`src/rtl/ps2_pkg.sv`:
```
// ============================================================================
// Module      : ps2_pkg
// Description : Shared PS/2 definitions for ps2_rx and ps2_tx: receiver state
//               encoding, frame geometry, command/response codes and a
//               parity helper.
// Revision    : 1.0 - initial release
// ============================================================================
`default_nettype none

package ps2_pkg;

    // Receiver states; explicit 2-bit encoding
    typedef enum logic [1:0] {
        IDLE  = 2'd0,
        RECV  = 2'd1,
        CHECK = 2'd2
    } ps2_rx_state_t;

    // Frame geometry: start + 8 data + parity + stop
    localparam int PS2_FRAME_BITS = 11;
    localparam int PS2_DATA_BITS  = 8;

    // Command / response codes seen on the bus
    localparam logic [7:0] PS2_RSP_ACK    = 8'hFA;
    localparam logic [7:0] PS2_CMD_ENABLE = 8'hF4;
    localparam logic [7:0] PS2_CMD_RESET  = 8'hFF;

    // True when data plus parity bit carry an odd number of ones
    function automatic logic ps2_odd_parity_ok(input logic [PS2_DATA_BITS:0] word);
        return ^word;
    endfunction

endpackage : ps2_pkg

`default_nettype wire

```
`src/rtl/ps2_line_filter.sv`:
```
// ============================================================================
// Module      : ps2_line_filter
// Description : Two-flop synchroniser, FILTER_LEN-sample level filter and
//               single-cycle falling-edge pulse for one PS/2 line. Presets to
//               the idle-high bus level on reset.
// Revision    : 1.0 - initial release
// ============================================================================
`default_nettype none

module ps2_line_filter #(
    parameter int FILTER_LEN = 8
) (
    input  logic clk,
    input  logic rst_n,
    input  logic i_line,
    output logic o_fall
);

    logic [1:0]            r_sync;
    logic [FILTER_LEN-1:0] r_hist;
    logic                  r_level;
    logic                  r_fall;

    // Synchronise, keep the last FILTER_LEN samples, and only move the level
    // when the whole window agrees; the edge pulse fires as the level drops
    always_ff @(posedge clk or negedge rst_n) begin
        if (!rst_n) begin
            r_sync  <= 2'b11;
            r_hist  <= '1;
            r_level <= 1'b1;
            r_fall  <= 1'b0;
        end else begin
            r_sync <= {r_sync[0], i_line};
            r_hist <= {r_hist[FILTER_LEN-2:0], r_sync[1]};
            if (&r_hist) begin
                r_level <= 1'b1;
            end else if (~|r_hist) begin
                r_level <= 1'b0;
            end
            r_fall <= r_level & ~|r_hist;
        end
    end

    assign o_fall = r_fall;

endmodule : ps2_line_filter

`default_nettype wire

```
`src/rtl/ps2_rx.sv`:
```
// ============================================================================
// Module      : ps2_rx
// Description : PS/2 device-to-host receiver. Samples data on filtered PS/2
//               clock falling edges, checks start/parity/stop framing and
//               emits one byte per good frame, with error pulses otherwise.
//               Optional macro PS2_RX_PARITY_CHECK_EN enables odd-parity
//               checking; without it the parity bit is ignored.
// Revision    : 1.0 - initial release
// ============================================================================
`default_nettype none

module ps2_rx
    import ps2_pkg::*;
#(
    parameter int FILTER_LEN     = 8,
    parameter int TIMEOUT_CYCLES = 200_000
) (
    input  logic                     clk_i,
    input  logic                     reset_ni,
    input  logic                     ps2c_i,
    input  logic                     ps2d_i,
    input  logic                     rx_en_i,
    output logic [PS2_DATA_BITS-1:0] rx_data_o,
    output logic                     rx_done_o,
    output logic                     parity_err_o,
    output logic                     frame_err_o,
    output logic                     idle_o
);

    localparam int                   c_SHIFT_W   = PS2_FRAME_BITS - 1;
    localparam int                   c_TIMER_W   = $clog2(TIMEOUT_CYCLES + 1);
    localparam logic [c_TIMER_W-1:0] c_TIMER_MAX = c_TIMER_W'(TIMEOUT_CYCLES);
    localparam logic [3:0]           c_START_CNT = 4'(PS2_FRAME_BITS - 1);

    ps2_rx_state_t           r_state, w_state_nxt;
    logic [3:0]              r_bit_cnt, w_bit_cnt_nxt;
    logic [c_SHIFT_W-1:0]    r_shift, w_shift_nxt;
    logic [c_TIMER_W-1:0]    r_timer, w_timer_nxt;
    logic [PS2_DATA_BITS-1:0] r_data, w_data_nxt;
    logic                    r_done, w_done_nxt;
    logic                    r_perr, w_perr_nxt;
    logic                    r_ferr, w_ferr_nxt;
    logic [1:0]              r_ps2d_sync;
    logic                    w_fall;
    logic                    w_ps2d;
    logic [c_SHIFT_W-1:0]    w_frame;
    logic                    w_parity_ok;
    logic                    w_unused;

    ps2_line_filter #(
        .FILTER_LEN (FILTER_LEN)
    ) u_ps2c_filter (
        .clk    (clk_i),
        .rst_n  (reset_ni),
        .i_line (ps2c_i),
        .o_fall (w_fall)
    );

    // Data is stable for half a PS/2 period around each fall, so a plain
    // two-flop synchroniser is enough here
    always_ff @(posedge clk_i or negedge reset_ni) begin
        if (!reset_ni) begin
            r_ps2d_sync <= 2'b11;
        end else begin
            r_ps2d_sync <= {r_ps2d_sync[0], ps2d_i};
        end
    end

    assign w_ps2d = r_ps2d_sync[1];

    // Shift register contents once the current bit is taken in; on the stop
    // fall this is {stop, parity, D7..D0}
    assign w_frame = {w_ps2d, r_shift[c_SHIFT_W-1:1]};

`ifdef PS2_RX_PARITY_CHECK_EN
    assign w_parity_ok  = ps2_odd_parity_ok(w_frame[PS2_DATA_BITS:0]);
    assign parity_err_o = r_perr;
    assign w_unused     = &{1'b0, r_shift[0]};
`else
    assign w_parity_ok  = 1'b1;
    assign parity_err_o = 1'b0;
    assign w_unused     = &{1'b0, r_shift[0], w_frame[PS2_DATA_BITS], r_perr};
`endif

    // Next-state and frame verdict; the verdict is taken on the stop-bit
    // fall so the pulses are visible during the single CHECK cycle
    always_comb begin
        w_state_nxt   = r_state;
        w_bit_cnt_nxt = r_bit_cnt;
        w_shift_nxt   = r_shift;
        w_timer_nxt   = r_timer;
        w_data_nxt    = r_data;
        w_done_nxt    = 1'b0;
        w_perr_nxt    = 1'b0;
        w_ferr_nxt    = 1'b0;
        case (r_state)
            IDLE: begin
                if (w_fall && rx_en_i && !w_ps2d) begin
                    w_state_nxt   = RECV;
                    w_bit_cnt_nxt = c_START_CNT;
                    w_timer_nxt   = '0;
                end
            end
            RECV: begin
                if (!rx_en_i) begin
                    w_state_nxt = IDLE;
                end else if (w_fall) begin
                    // A fall beats a coincident timeout
                    w_shift_nxt   = w_frame;
                    w_bit_cnt_nxt = r_bit_cnt - 4'd1;
                    w_timer_nxt   = '0;
                    if (r_bit_cnt == 4'd1) begin
                        w_state_nxt = CHECK;
                        if (!w_frame[c_SHIFT_W-1]) begin
                            w_ferr_nxt = 1'b1;
                        end else if (!w_parity_ok) begin
                            w_perr_nxt = 1'b1;
                        end else begin
                            w_data_nxt = w_frame[PS2_DATA_BITS-1:0];
                            w_done_nxt = 1'b1;
                        end
                    end
                end else if (r_timer == c_TIMER_MAX) begin
                    w_ferr_nxt  = 1'b1;
                    w_state_nxt = IDLE;
                end else begin
                    w_timer_nxt = r_timer + c_TIMER_W'(1);
                end
            end
            CHECK: begin
                w_state_nxt = IDLE;
            end
            default: begin
                w_state_nxt = IDLE;
            end
        endcase
    end

    // State, datapath and output pulse registers
    always_ff @(posedge clk_i or negedge reset_ni) begin
        if (!reset_ni) begin
            r_state   <= IDLE;
            r_bit_cnt <= '0;
            r_shift   <= '0;
            r_timer   <= '0;
            r_data    <= '0;
            r_done    <= 1'b0;
            r_perr    <= 1'b0;
            r_ferr    <= 1'b0;
        end else begin
            r_state   <= w_state_nxt;
            r_bit_cnt <= w_bit_cnt_nxt;
            r_shift   <= w_shift_nxt;
            r_timer   <= w_timer_nxt;
            r_data    <= w_data_nxt;
            r_done    <= w_done_nxt;
            r_perr    <= w_perr_nxt;
            r_ferr    <= w_ferr_nxt;
        end
    end

    assign rx_data_o   = r_data;
    assign rx_done_o   = r_done;
    assign frame_err_o = r_ferr;
    assign idle_o      = (r_state == IDLE);

endmodule : ps2_rx

`default_nettype wire

```
`config.mk`:
```
export PLATFORM = ihp-sg13g2
export DESIGN_NAME = ps2_rx
export DESIGN_NICKNAME = d
export VERILOG_FILES = /design/src/rtl/ps2_pkg.sv /design/src/rtl/ps2_line_filter.sv /design/src/rtl/ps2_rx.sv
export SDC_FILE = /design/constraint.sdc
export NUM_CORES = 1
export LEC_CHECK = 0
export BUFFER_PORTS_ARGS = -buffer_cell sg13g2_buf_2
export CORE_UTILIZATION = 53
export DETAILED_ROUTE_END_ITERATION = 6
export MAX_ROUTING_LAYER = Metal4
export PLACE_DENSITY = 0.81
export SLEW_MARGIN = 15
export SYNTH_ARGS = -nofsm -noshare
export SYNTH_HDL_FRONTEND = slang
export SYNTH_SLANG_ARGS = --single-unit
export TNS_END_PERCENT = 30
```
`constraint.sdc`:
```
create_clock -name clk_i -period 1.1 [get_ports clk_i]
set_input_delay 0 -clock clk_i [delete_from_list [all_inputs] [get_ports clk_i]]
set_output_delay 0 -clock clk_i [all_outputs]
set_load 0.02 [all_outputs]
```
Yosys cells after proc, flatten, opt, wreduce, memory -nomap -nowiden
Index checks and enable logic that the tools add are counted.
{"block": "op_classes", "addsub": 2, "eq_ne": 10, "mux": 28, "bitwise": 1, "reduce_logical": 13}
{"cell": "$mux W18", "count": 4}
{"cell": "$pmux W18 S2", "count": 1}
{"cell": "$add A18 B1 Y18 const B", "count": 1}
{"cell": "$eq A18 B18 Y1 const B", "count": 1}
{"cell": "$mux W1", "count": 13}
{"cell": "$mux W4", "count": 3}
{"cell": "$mux W2", "count": 5}
{"cell": "$pmux W4 S2", "count": 1}
{"cell": "$reduce_and A4 Y1", "count": 2}
{"cell": "$reduce_and A8 Y1", "count": 1}
{"cell": "$reduce_or A8 Y1", "count": 1}
{"cell": "$ne A2 B1 Y1 const B", "count": 3}
{"cell": "$reduce_and A3 Y1", "count": 2}
{"cell": "$reduce_and A5 Y1", "count": 1}
{"cell": "$eq A4 B1 Y1 const B", "count": 1}
{"cell": "$ne A4 B3 Y1 const B", "count": 1}
{"cell": "$ne A4 B4 Y1 const B", "count": 1}
{"cell": "$pmux W2 S2", "count": 1}
{"cell": "$sub A4 B1 Y4 const B", "count": 1}
{"cell": "$ne A3 B2 Y1 const B", "count": 1}
{"cell": "$eq A2 B1 Y1 const B", "count": 1}
{"cell": "$logic_and A1 B1 Y1", "count": 2}
{"cell": "$logic_not A1 Y1", "count": 2}
{"cell": "$logic_not A2 Y1", "count": 1}
{"cell": "other kinds (3)", "count": 3}
{"block": "word_totals", "regBits": 58, "inputBits": 5, "output_inout_bits": 12, "word_cells": 66}

Logic depth before layout (Yosys ltp)
Gate-level depths: netlist of run 1.
{"block": "logic_depth", "word_depth": 5, "depth_mapped": 6, "ltp_nobuf": 4}

Modules after synthesis
A second synthesis of run 1 with hierarchy kept.
{"block": "unflattened", "hier_cells": 209, "area_unflattened_um2": 4376.3}
{"mod": "ps2_rx", "instances": 1, "cells_each": 188, "area_each_um2": 3706.8, "seq_area_each_um2": 2204.5}
{"mod": "ps2_line_filter", "instances": 1, "cells_each": 21, "area_each_um2": 669.5, "seq_area_each_um2": 587.9}

Least setup slack after synthesis of run 1
Ideal clock, no wire load.
{"block": "synth_path", "path_type": "reg2reg", "startpoint": "reg u_ps2c_filter.r_fall, in the netlist u_ps2c_filter.o_fall", "endpoint": "reg r_timer[11]", "setup_time_ns": 0.118, "t_arrival_ns": 0.953, "t_required_ns": 0.982, "setup_slack_ns": 0.029, "path_stages_with_launch": 6, "path_buffers": 1, "synth_period_minus_slack_ns": 1.071, "cell_sequence": "dfrbpq_1 -> a21oi_1 -> buf_2 -> nor4_2 -> nand4_1 -> mux2_1"}
{"block": "synth_via", "elab_chain_cells": 4, "elab_cells_between_ends": 8, "cone_classes": "eq/ne (2); mux (3); reduce/logical (3)"}
{"element": "from (decl)", "line": "ps2_line_filter.sv:22", "rtl": "logic r_fall;"}
{"element": "from (signal assigned)", "line": "ps2_line_filter.sv:40", "rtl": "r_fall <= r_level & ~|r_hist;"}
{"element": "$logic_and A1 B1 Y1 (2 in a row)", "line": "ps2_rx.sv:98", "rtl": "if (w_fall && rx_en_i && !w_ps2d) begin"}
{"element": "$ne A2 B1 Y1 (no line)"}
{"element": "$reduce_and A4 Y1 (no line)"}
{"element": "to (signal assigned)", "line": "ps2_rx.sv:154", "rtl": "r_timer <= w_timer_nxt;"}
{"element": "to (decl)", "line": "ps2_rx.sv:38", "rtl": "logic [c_TIMER_W-1:0] r_timer, w_timer_nxt;"}
Several ways; a longest one is shown, not always the timed one. The select of a mux whose other input is x is not followed.
A chain may end at the register's enable or synchronous reset.

Final worst setup path of run 1
{"block": "layout_path", "startpoint": "reg r_state[1]", "endpoint": "reg r_timer[12]"}
{"block": "layout_via", "elab_chain_cells": 3, "elab_cells_between_ends": 8, "cone_classes": "eq/ne (4); mux (1); reduce/logical (3)"}
{"element": "from (decl)", "line": "ps2_rx.sv:35", "rtl": "ps2_rx_state_t r_state, w_state_nxt;"}
{"element": "from (signal assigned)", "line": "ps2_rx.sv:151", "rtl": "r_state <= w_state_nxt;"}
{"element": "$eq A2 B1 Y1 or $logic_not A2 Y1 (tied branches)", "line": "ps2_rx.sv:96", "rtl": "case (r_state)"}
{"element": "$ne A3 B2 Y1 (no line) (tied with other cells)"}
{"element": "$reduce_and A4 Y1 (no line)"}
Several ways; a longest one is shown, not always the timed one.

==> results of run 1 <==
==> cell type report <==
cell class                      count  share of cell area [%]
Clock buffer                       17                   7.117
Sequential cell                    57                   50.71
Inverter                           10                  0.9885
Multi-Input combinational cell    147                   30.58
Tie cell                            1                  0.1318
Clock inverter                      7                  0.6919
Timing Repair Buffer               58                   9.786
==> routing by layer <==
| metal | track usage [%] | wire length [µm] | share of wire, % |
|---|---|---|---|
| Metal5 | - | 0 | 0 |
| Metal4 | 0.1758 | 254 | 3.7 |
| Metal3 | 10.36 | 2959 | 43 |
| Metal2 | 16.18 | 3670 | 53 |
==> stage by stage <==
stage                     setup TNS (ps)  instances  worst slack [ps]  instance area [µm²]
after detailed placement          -5.726        267            -3.737                 4944
after floorplan                        0        222             28.59                 4563
after global routing              -362.2        297            -60.78                 5507
final                                  0        297             3.661                 5507
after global placement                 0        267             21.47                 4944
after CTS                              0        295             3.003                 5447
==> synthesized netlist by cell type, drive strengths merged (5+ instances only) <==
master  instances
nor2           21
nand4          13
buf             7
mux2           21
a21oi           9
or3             6
nor3            5
nor4            8
nand2           8
nand3           6
nor2b           7
inv            10
dfrbpq         57
or4             6
o21ai          16
==> cell families (layout without fill, tap and decap cells) <==
| family | Yosys count | after routing | synth area share (%) |
|---|---|---|---|
| AOI/OAI and AO/OA | 25 | 25 | 4.970 |
| xor gates and xnor gates | 7 | 7 | 2.227 |
| buffers and inverters | 17 | 92 | 2.584 |
| DFF | 57 | 57 | 61.19 |
| muxes | 21 | 21 | 8.350 |
| other | 1 | 1 | 0.1590 |
| and+or+nand+nor | 94 | 94 | 20.52 |
==> cells in the final DEF (no fill, tap or decap), drive strengths merged, types with 4 or more instances in the layout <==
cell type | netlist | layout
dfrbpq | 57 | 57
mux2 | 21 | 21
dlygate4sd3 | 0 | 4
xnor2 | 4 | 4
nor2 | 21 | 21
or4 | 6 | 6
nand4 | 13 | 13
nand2 | 8 | 8
o21ai | 16 | 16
nand3 | 6 | 6
buf | 7 | 71
nor4 | 8 | 8
nor3 | 5 | 5
or3 | 6 | 6
inv | 10 | 17
nor2b | 7 | 7
and2 | 4 | 4
a21oi | 9 | 9
==> where the power goes <==
| part | internal, µW | total (µW) | switching [µW] |
|---|---|---|---|
| clock | 1110 | 1700 | 591 |
| sequential | 2820 | 2850 | 24.2 |
| combinational | 44.7 | 117 | 72.4 |
| total | 3980 | 4670 | 687 |
==> worst max path at each step <==
| stage | from | end | slack (ps) | cells past startpoint |
|---|---|---|---|---|
| floorplan | u_ps2c_filter.o_fall$_DFF_PN0_ | r_timer[11]$_DFFE_PN0P_ | 30 | 5 |
| global placement | r_state[0]$_DFFE_PN0P_ | rx_data_o[1]$_DFFE_PN0P_ | 20 | 5 |
| detailed placement | r_timer[2]$_DFFE_PN0P_ | r_timer[12]$_DFFE_PN0P_ | -4 | 4 |
| CTS | r_state[1]$_DFFE_PN0P_ | r_timer[15]$_DFFE_PN0P_ | 3 | 7 |
| global route | r_state[1]$_DFFE_PN0P_ | r_timer[1]$_DFFE_PN0P_ | -60 | 6 |
| finish | r_state[1]$_DFFE_PN0P_ | r_timer[12]$_DFFE_PN0P_ | 4 | 4 |
==> repair_timing <==
action,in CTS,in global routing
setup buffers,0,2
setup endpoints to repair,9,19
pin swaps,1,9
gates resized for setup,1,7
endpoints found under the hold margin,10,0
hold buffers,4,0
==> state kept, by name (all words and copies together), names as in the netlist <==
name,flops
r_timer,18
r_shift,9
rx_data_o,8
u_ps2c_filter.r_hist,8
r_bit_cnt,4
r_ps2d_sync,2
r_state,2
u_ps2c_filter.r_sync,2
frame_err_o,1
rx_done_o,1
u_ps2c_filter.o_fall,1
u_ps2c_filter.r_level,1
==> worst register-to-register path: stages (launching register included) <==
cell	delay, ps
dfrbpq_1	190
nand2b_1	180
nor4_2	260
nand4_1	190
mux2_1	160
==> results.txt, run 1 <==
outcome = complete, but fails checks
violated checks = max-fanout violations
RSZ-0062 raised after global routing = true
worst skew pair latency = 330 ps
die area = 16,330 µm²
pwr dens = 847.3 nW/µm²
worst-margin pin slew = 255.8 ps
Critical Path AT = 1310 ps
max-fanout violation count = 1
Worst Skew = 5.044 ps
clock root buffer = buf_4
FF-to-FF setup slack = 4 ps
Most used DFF post-synth = dfrbpq_1
Worst Hold End = r_ps2d_sync[0]$_DFF_PN1_
hpwl dp = 5014 µm
Synth Instances = 222
vias in the first global route = 1,932
DR DRC count = 0
critical path's top delay family = simple AND/OR/NAND/NOR gates
slowest CP cell = nor4_2
initial antenna violation count = 0
largest net degree at the start of global routing = 17
Syn. warnings = 1
Final Net Count = 297
n_taps = 0
Initial Util = 54.58%
gr ovfl total = 0
critical path buffer and inverter count = 0
Leak = 0.2192 µW
Max FO, Critical Path = 5
Synth area leaders = dfrbpq_1 (61%), mux2_1 (8.3%), nor2_1 (3.3%), o21ai_1 (3.2%), nand4_1 (3.1%)
Final Cycle Share = 99.67%
GRT Util Overall = 9.043%
Synth Cell Area = 4563 µm²
Crit path largest cell delay = 260 ps
Hold Slack = 145.3 ps
CTS Buf Count = 17
Vias/cell = 6.269
worst hold path type = in2reg
area leader, netlist = dfrbpq_1
post-route minimum period = 1096 ps
Die Y = 127.8 µm
DR WL/cell = 23.18 µm
Max Clk Rate = 0.9121 GHz
Sequential Area = 2792 µm²
Iter 0 DRT Violations = 120
antenna cell count = 0
total number of H-tree levels = 4
post-layout util = 65.86%
Die X = 127.8 µm
register area share after synthesis = 61.19%
DR pass1 iterations = 4
Reg2Reg Capture Point = r_timer[12]$_DFFE_PN0P_
Final Max Tran Viols = 0
Port Buf Inserts = 15
Fill cells = 367
multi-input logic area = 1684 µm²
Final Wtd Congestion = 0.5746
CTS tree = built
DR vias = 1,862
min-delay src = ps2d_i
Peak VDD IR = 0.005176 V
Final Hold Fails = 0
post-synth top area share = 61.19%
I/O pin cnt = 17
Worst Hold Depth = 3
core box area = 8361 µm²
first-pass GRT wire length = 11,450 µm
worst r2r src = r_state[1]$_DFFE_PN0P_
Power Total = 4666 µW
Yosys cell types = 29
clock slew at reported path FFs = 30 ps
area delta synth->final = 20.68%
CP Class = reg2reg
worst endpoint required time = 1310 ps
Routed Antenna Nets = 0
Max Cap Viol = 0
worst rel slew slack = 89.80%
net count after synthesis = 227
share of layout cells above drive strength 1 = 16.16%
kind of end point of the critical path = register
CTS Sinks = 57
cells along the critical path = nand2b_1 > nor4_2 > nand4_1 > mux2_1
FP Rows = 24
Yosys reg bits = 57
routed wire length = 6885 µm
Startpoint Class = register
Final setup viols = 0
Longest Clk Path Bufs = 2
Avg Inst Size Synth = 20.56 µm²
R2R depth = 4
(Power assumes the default switching activity.)
==> inputs of run 2 (changes only) <==
--- a/config.mk
+++ b/config.mk
@@ -5,11 +5,11 @@
 export SDC_FILE = /design/constraint.sdc
 export NUM_CORES = 1
 export LEC_CHECK = 0
-export BUFFER_PORTS_ARGS = -buffer_cell sg13g2_buf_2
-export CORE_UTILIZATION = 53
+export CORE_UTILIZATION = 55
 export DETAILED_ROUTE_END_ITERATION = 6
+export DONT_BUFFER_PORTS = 1
 export MAX_ROUTING_LAYER = Metal4
-export PLACE_DENSITY = 0.81
+export PLACE_DENSITY = 0.77
 export SLEW_MARGIN = 15
 export SYNTH_ARGS = -nofsm -noshare
 export SYNTH_HDL_FRONTEND = slang
==> results.txt, run 2 (same netlist as run 1, synthesis figures left out) <==
outcome = complete, but fails checks
violated checks = max-fanout violations
max reg flops = 18 (unchanged)
vias in the first global route = 1,798 (-6.9%)
Routed Antenna Nets = 0 (unchanged)
share of layout cells above drive strength 1 = 11.87% (-4.3 points)
Final Max Tran Viols = 0 (unchanged)
CTS Buf Count = 17 (unchanged)
Longest Clk Path Bufs = 2 (unchanged)
Max Cap Viol = 0 (unchanged)
non-filler cells, final = 278 (-6.4%)
core box area = 7887 µm² (-5.7%)
CTS Sinks = 57 (unchanged)
kind of end point of the critical path = register
Iter 0 DRT Violations = 114 (-5.0%)
Vias/cell = 6.245 (-0.39%)
pwr dens = 872.9 nW/µm² (+3.0%)
Final Hold Fails = 0 (unchanged)
worst skew pair latency = 320 ps (about the same)
n_taps = 0 (unchanged)
wl on Metal2 = 3748 µm (+2.1%)
Final setup viols = 0 (unchanged)
I/O pin cnt = 17 (unchanged)
biggest regs = r_timer x18, r_shift x9
worst rel slew slack = 88.93% (-0.87 points)
largest net degree at the start of global routing = 58 (+41)
Reg with most FFs = r_timer
FP Rows = 23 (-4.2%)
die area = 15,900 µm² (-2.7%)
worst hold path type = in2reg
Critical Path AT = 1290 ps (-20 ps)
Reg2Reg Capture Point = r_bit_cnt[2]$_DFFE_PN0P_
Final Cycle Share = 98.99% (-0.67 points)
DR DRC count = 0 (unchanged)
clock root buffer = buf_4
Max Clk Rate = 0.9183 GHz (+0.68%)
Worst Skew = 3.535 ps (-1.509 ps)
DR top layer = Metal4
Port Buf Inserts = 0 (-15)
WL Metal4 = 78 µm (-69%)
Max FO, Critical Path = 8 (+3)
DR pass1 iterations = 4 (unchanged)
FF-to-FF setup slack = 10 ps (about the same)
worst endpoint required time = 1300 ps (about the same)
Final Net Count = 278 (-6.4%)
GRT Util Overall = 8.644% (-0.40 points)
clock slew at reported path FFs = 30 ps (about the same)
total number of H-tree levels = 4 (unchanged)
Inst Count DP = 246 (-7.9%)
initial antenna violation count = 0 (unchanged)
routed wl Metal3 = 2745 µm (-7.2%)
DR vias = 1,736 (-6.8%)
Fill cells = 341 (-7.1%)
Initial Util = 57.86% (+3.3 points)
post-route minimum period = 1089 ps (-7.415 ps)
CTS tree = built
Worst Hold End = u_ps2c_filter.r_sync[0]$_DFF_PN1_
max-fanout violation count = 2 (+1)
Die Y = 126.1 µm (-1.3%)
min-delay src = ps2c_i
Leak = 0.1981 µW (-9.6%)
Die X = 126.1 µm (-1.3%)
worst r2r src = u_ps2c_filter.o_fall$_DFF_PN0_
most frequent cells in the layout = dfrbpq_1 (55), buf_1 (25), nor2_1 (21), mux2_1 (21)
R2R depth = 6 (+2)
antenna cell count = 0 (unchanged)
hpwl dp = 4357 µm (-13%)
Setup TNS = 0 ps (unchanged)
worst-margin pin slew = 277.6 ps (+21.79 ps)
Peak VDD IR = 0.005723 V (+11%)
RSZ-0062 raised after global routing = true
Worst Hold Depth = 2 (-1)
gr ovfl total = 0 (unchanged)
Startpoint Class = register
first-pass GRT wire length = 10,800 µm (-5.7%)
routed wire length = 6572 µm (-4.5%)
area delta synth->final = 17.26%
CP Class = reg2reg
Final Wtd Congestion = 0.5624 (-2.1%)
DR WL/cell = 23.64 µm (+2.0%)
commonest non-fill, non-tap cell in the layout = dfrbpq_1
[run 2: repair_timing]
| action | 4_1_cts | 5_1_grt |
|---|---|---|
| endpoints found under the hold margin | 68 | 58 |
| setup buffers | 0 | 2 |
| resized for setup | 0 | 8 |
| endpoints found under the setup margin | 0 | 27 |
| hold buffers | 3 | 3 |
[run 2: how the worst max path moves through the flow]
stage,startpoint,cells after the start,end
6_report,u_ps2c_filter.o_fall$_DFF_PN0_,6,r_bit_cnt[2]$_DFFE_PN0P_
5_1_grt,r_ps2d_sync[1]$_DFF_PN1_,6,r_bit_cnt[2]$_DFFE_PN0P_
4_1_cts,r_timer[3]$_DFFE_PN0P_,4,r_timer[17]$_DFFE_PN0P_
3_5_place_dp,r_timer[3]$_DFFE_PN0P_,4,r_timer[17]$_DFFE_PN0P_
3_3_place_gp,r_timer[3]$_DFFE_PN0P_,4,r_timer[17]$_DFFE_PN0P_
2_1_floorplan,u_ps2c_filter.o_fall$_DFF_PN0_,5,r_timer[11]$_DFFE_PN0P_
[run 2: area by class of cell]
class	instances	area, µm²	share of cell area [%]
clock buffer	17	391.9	7.325
clock inverter	7	38.10	0.7121
inverter	10	54.43	1.017
multi-input combinational	147	1657	30.96
sequential	57	2796	52.25
tie	1	7.258	0.1356
timing repair buffer	39	406.4	7.596
[run 2: critical path, stage by stage, from the launching register on]
cell and delay (ps):
dfrbpq_1 200, buf_2 120, nand3b_1 100, buf_4 100, nor4_1 140, xor2_1 180
and2_1 130
[run 2: where the power goes]
part           switching [µW]  total, µW  internal (µW)
clock                     601       1710           1110
sequential               25.9       2850           2820
combinational            65.9        109           43.2
total                     693       4670           3980
[run 2: per-layer routing]
layer   global-route usage (%)  vias to the layer above
Metal1                       -                      947
Metal3                   9.290                       21
Metal2                   16.43                      768
Metal5                       -                        -
Metal4                       0                        0
[run 2: metrics by stage]
step	instance area, µm²	hold WS (ps)	util (%)	power, µW	worst slack (ps)
2_1_floorplan	4563	50.84	-	2912	28.59
3_3_place_gp	4746	53.23	60.18	2932	29.24
3_5_place_dp	4746	54.95	60.18	2936	7.376
4_1_cts	5225	-221.1	66.25	4663	3.006
5_1_grt	5351	57.99	67.84	4812	-57.87
6_report	5351	80.57	67.84	4670	11.08
==> inputs of run 3 (changes only) <==
--- a/config.mk
+++ b/config.mk
@@ -5,11 +5,11 @@
 export SDC_FILE = /design/constraint.sdc
 export NUM_CORES = 1
 export LEC_CHECK = 0
-export CORE_UTILIZATION = 55
+export CORE_UTILIZATION = 61
 export DETAILED_ROUTE_END_ITERATION = 6
 export DONT_BUFFER_PORTS = 1
 export MAX_ROUTING_LAYER = Metal4
-export PLACE_DENSITY = 0.77
+export PLACE_DENSITY = 0.81
 export SLEW_MARGIN = 15
 export SYNTH_ARGS = -nofsm -noshare
 export SYNTH_HDL_FRONTEND = slang
==> constraint.sdc (replaced) <==
create_clock -name clk_i -period 1.2 [get_ports clk_i]
set_input_delay 0 -clock clk_i [delete_from_list [all_inputs] [get_ports clk_i]]
set_output_delay 0 -clock clk_i [all_outputs]
set_load 0.02 [all_outputs]
==> results.txt, run 3 (same netlist as run 1, synthesis figures left out) <==
worst hold path type = in2reg
initial antenna violation count = 0 (unchanged)
critical path's top delay family = simple AND/OR/NAND/NOR gates
CTS Sinks = 57 (unchanged)
grt peak-use layer = Metal2
Iter 0 DRT Violations = 90 (-21%)
Max Clk Rate = 0.8570 GHz (-6.7%)
worst skew pair latency = 330 ps (about the same)
Routed Antenna Nets = 0 (unchanged)
Metal2 Usage GRT = 17.03% (+0.60 points)
antenna cell count = 0 (unchanged)
Longest Clk Path Bufs = 2 (unchanged)
Metal4 Usage GRT = 0% (unchanged)
CP Class = reg2reg
biggest regs = r_timer x18, r_shift x9
commonest non-fill, non-tap cell in the layout = dfrbpq_1
slowest CP cell = nor3_1
pwr dens = 818.3 nW/µm² (-6.3%)
I/O pin cnt = 17 (unchanged)
Metal3 Track Usage GR = 9.742% (+0.45 points)
worst rel slew slack = 88.31% (-0.62 points)
DR vias = 1,666 (-4.0%)
max reg flops = 18 (unchanged)
Leak = 0.1596 µW (-19%)
most frequent cells in the layout = dfrbpq_1 (57), nor2_1 (21), mux2_1 (21), buf_8 (19), inv_1 (17)
Worst Skew = 7.838 ps (+4.303 ps)
core box area = 7145 µm² (-9.4%)
cells along the critical path = nand3b_1 > buf_1 > nor3_1 > a21oi_1 > o21ai_1
Vias/cell = 6.408 (+2.6%)
Final Net Count = 260 (-6.5%)
hpwl dp = 4181 µm (-4.0%)
largest net degree at the start of global routing = 58 (unchanged)
Max Cap Viol = 0 (unchanged)
CTS Buf Count = 17 (unchanged)
GRT Util Overall = 8.998% (+0.35 points)
Hold Slack = 23.81 ps (-56.76 ps)
max-fanout violation count = 2 (unchanged)
FP Rows = 22 (-4.3%)
post-route minimum period = 1167 ps (+77.98 ps)
gr ovfl total = 0 (unchanged)
Setup TNS = 0 ps (unchanged)
worst endpoint required time = 1400 ps (+100 ps)
clock root buffer = buf_4
Final Hold Fails = 0 (unchanged)
routed wire length = 6348 µm (-3.4%)
DR WL/cell = 24.42 µm (+3.3%)
Peak VDD IR = 0.006348 V (+11%)
RSZ-0062 raised after global routing = true
Final Max Tran Viols = 0 (unchanged)
Startpoint Class = register
Critical Path AT = 1370 ps (+80 ps)
outcome = complete, but fails checks
area delta synth->final = 14.12%
vias in the first global route = 1,712 (-4.8%)
Die Y = 121.5 µm (-3.6%)
total number of H-tree levels = 4 (unchanged)
Final Wtd Congestion = 0.5743 (+2.1%)
Final setup viols = 0 (unchanged)
DR DRC count = 0 (unchanged)
kind of end point of the critical path = register
die area = 14,760 µm² (-7.2%)
violated checks = max-fanout violations
Reg with most FFs = r_timer
share of layout cells above drive strength 1 = 9.615% (-2.3 points)
Die X = 121.5 µm (-3.6%)
worst-margin pin slew = 293.0 ps (+15.46 ps)
CTS tree = built
critical path buffer and inverter count = 1 (-1)
DR pass1 iterations = 4 (unchanged)
clock slew at reported path FFs = 30 ps (about the same)
first-pass GRT wire length = 10,280 µm (-4.8%)
n_taps = 0 (unchanged)
Max FO, Critical Path = 5 (-3)
Crit path largest cell delay = 240 ps (+40 ps)
Final Cycle Share = 97.24% (-1.8 points)
Initial Util = 63.86% (+6.0 points)
Port Buf Inserts = 0 (unchanged)
==> run 3: cell count changes in the layout (fill, tap and decap cells not counted), sizes merged <==
cell,delta
buf,-17
dlygate4sd3,-1
==> run 3: worst paths after layout <==
kind                                            endpoint  slack [ps]                           start  depth (start not counted)
worst max-delay path            r_bit_cnt[3]$_DFFE_PN0P_          30  u_ps2c_filter.o_fall$_DFF_PN0_                          5
worst min-delay path              r_timer[4]$_DFFE_PN0P_          20                         rx_en_i                          4
worst max register to register  r_bit_cnt[3]$_DFFE_PN0P_          30  u_ps2c_filter.o_fall$_DFF_PN0_                          5
worst min register to register  r_ps2d_sync[1]$_DFF_PN1_         190        r_ps2d_sync[0]$_DFF_PN1_                          0
max in group asynchronous         r_shift[1]$_DFFE_PN0P_         780                        reset_ni                          2
min in group asynchronous       r_ps2d_sync[1]$_DFF_PN1_         370                        reset_ni                          2
==> run 3: cell type report <==
type                            count  area, µm²
Tie cell                            1      7.258
Timing Repair Buffer               21      277.6
Multi-Input combinational cell    147       1646
Clock buffer                       17      391.9
Inverter                           10      54.43
Fill cell                         286       1938
Sequential cell                    57       2792
Clock inverter                      7      38.10
==> run 3: stage by stage <==
step | setup slack, ps | cells | power, µW | util (%) | instance area, µm²
6_report | 33.10 | 260 | 4261 | 72.88 | 5207
5_1_grt | -41.49 | 260 | 4386 | 72.88 | 5207
4_1_cts | 4.972 | 256 | 4260 | 71.79 | 5129
3_5_place_dp | 52.71 | 229 | 2685 | 65.08 | 4650
3_3_place_gp | 82.24 | 229 | 2682 | 65.08 | 4650
2_1_floorplan | 128.6 | 222 | 2670 | - | 4563
==> run 3: repair_timing <==
item,4_1_cts,5_1_grt
setup buffers,0,2
hold endpoints to repair,71,57
hold buffers,3,2
setup endpoints to repair,0,15
gates resized for setup,0,0
==> run 3: worst register-to-register path: stages (launching register included) <==
cell	delay, ps
dfrbpq_1	230
nand3b_1	190
buf_1	120
nor3_1	240
a21oi_1	150
o21ai_1	100
==> run 3: where the power goes <==
group          internal (µW)  total [µW]  switching [µW]
Sequential              2590        2620            28.2
Combinational           34.4        87.3            52.9
Clock                   1020        1560             540
Total                   3640        4260             621
==> run 3: metal layers <==
metal / vias up / wire length [µm]
Metal4: 0 / 88
Metal5: - / 0
Metal2: 735 / 3559
Metal3: 24 / 2700
Metal1: 907 / -
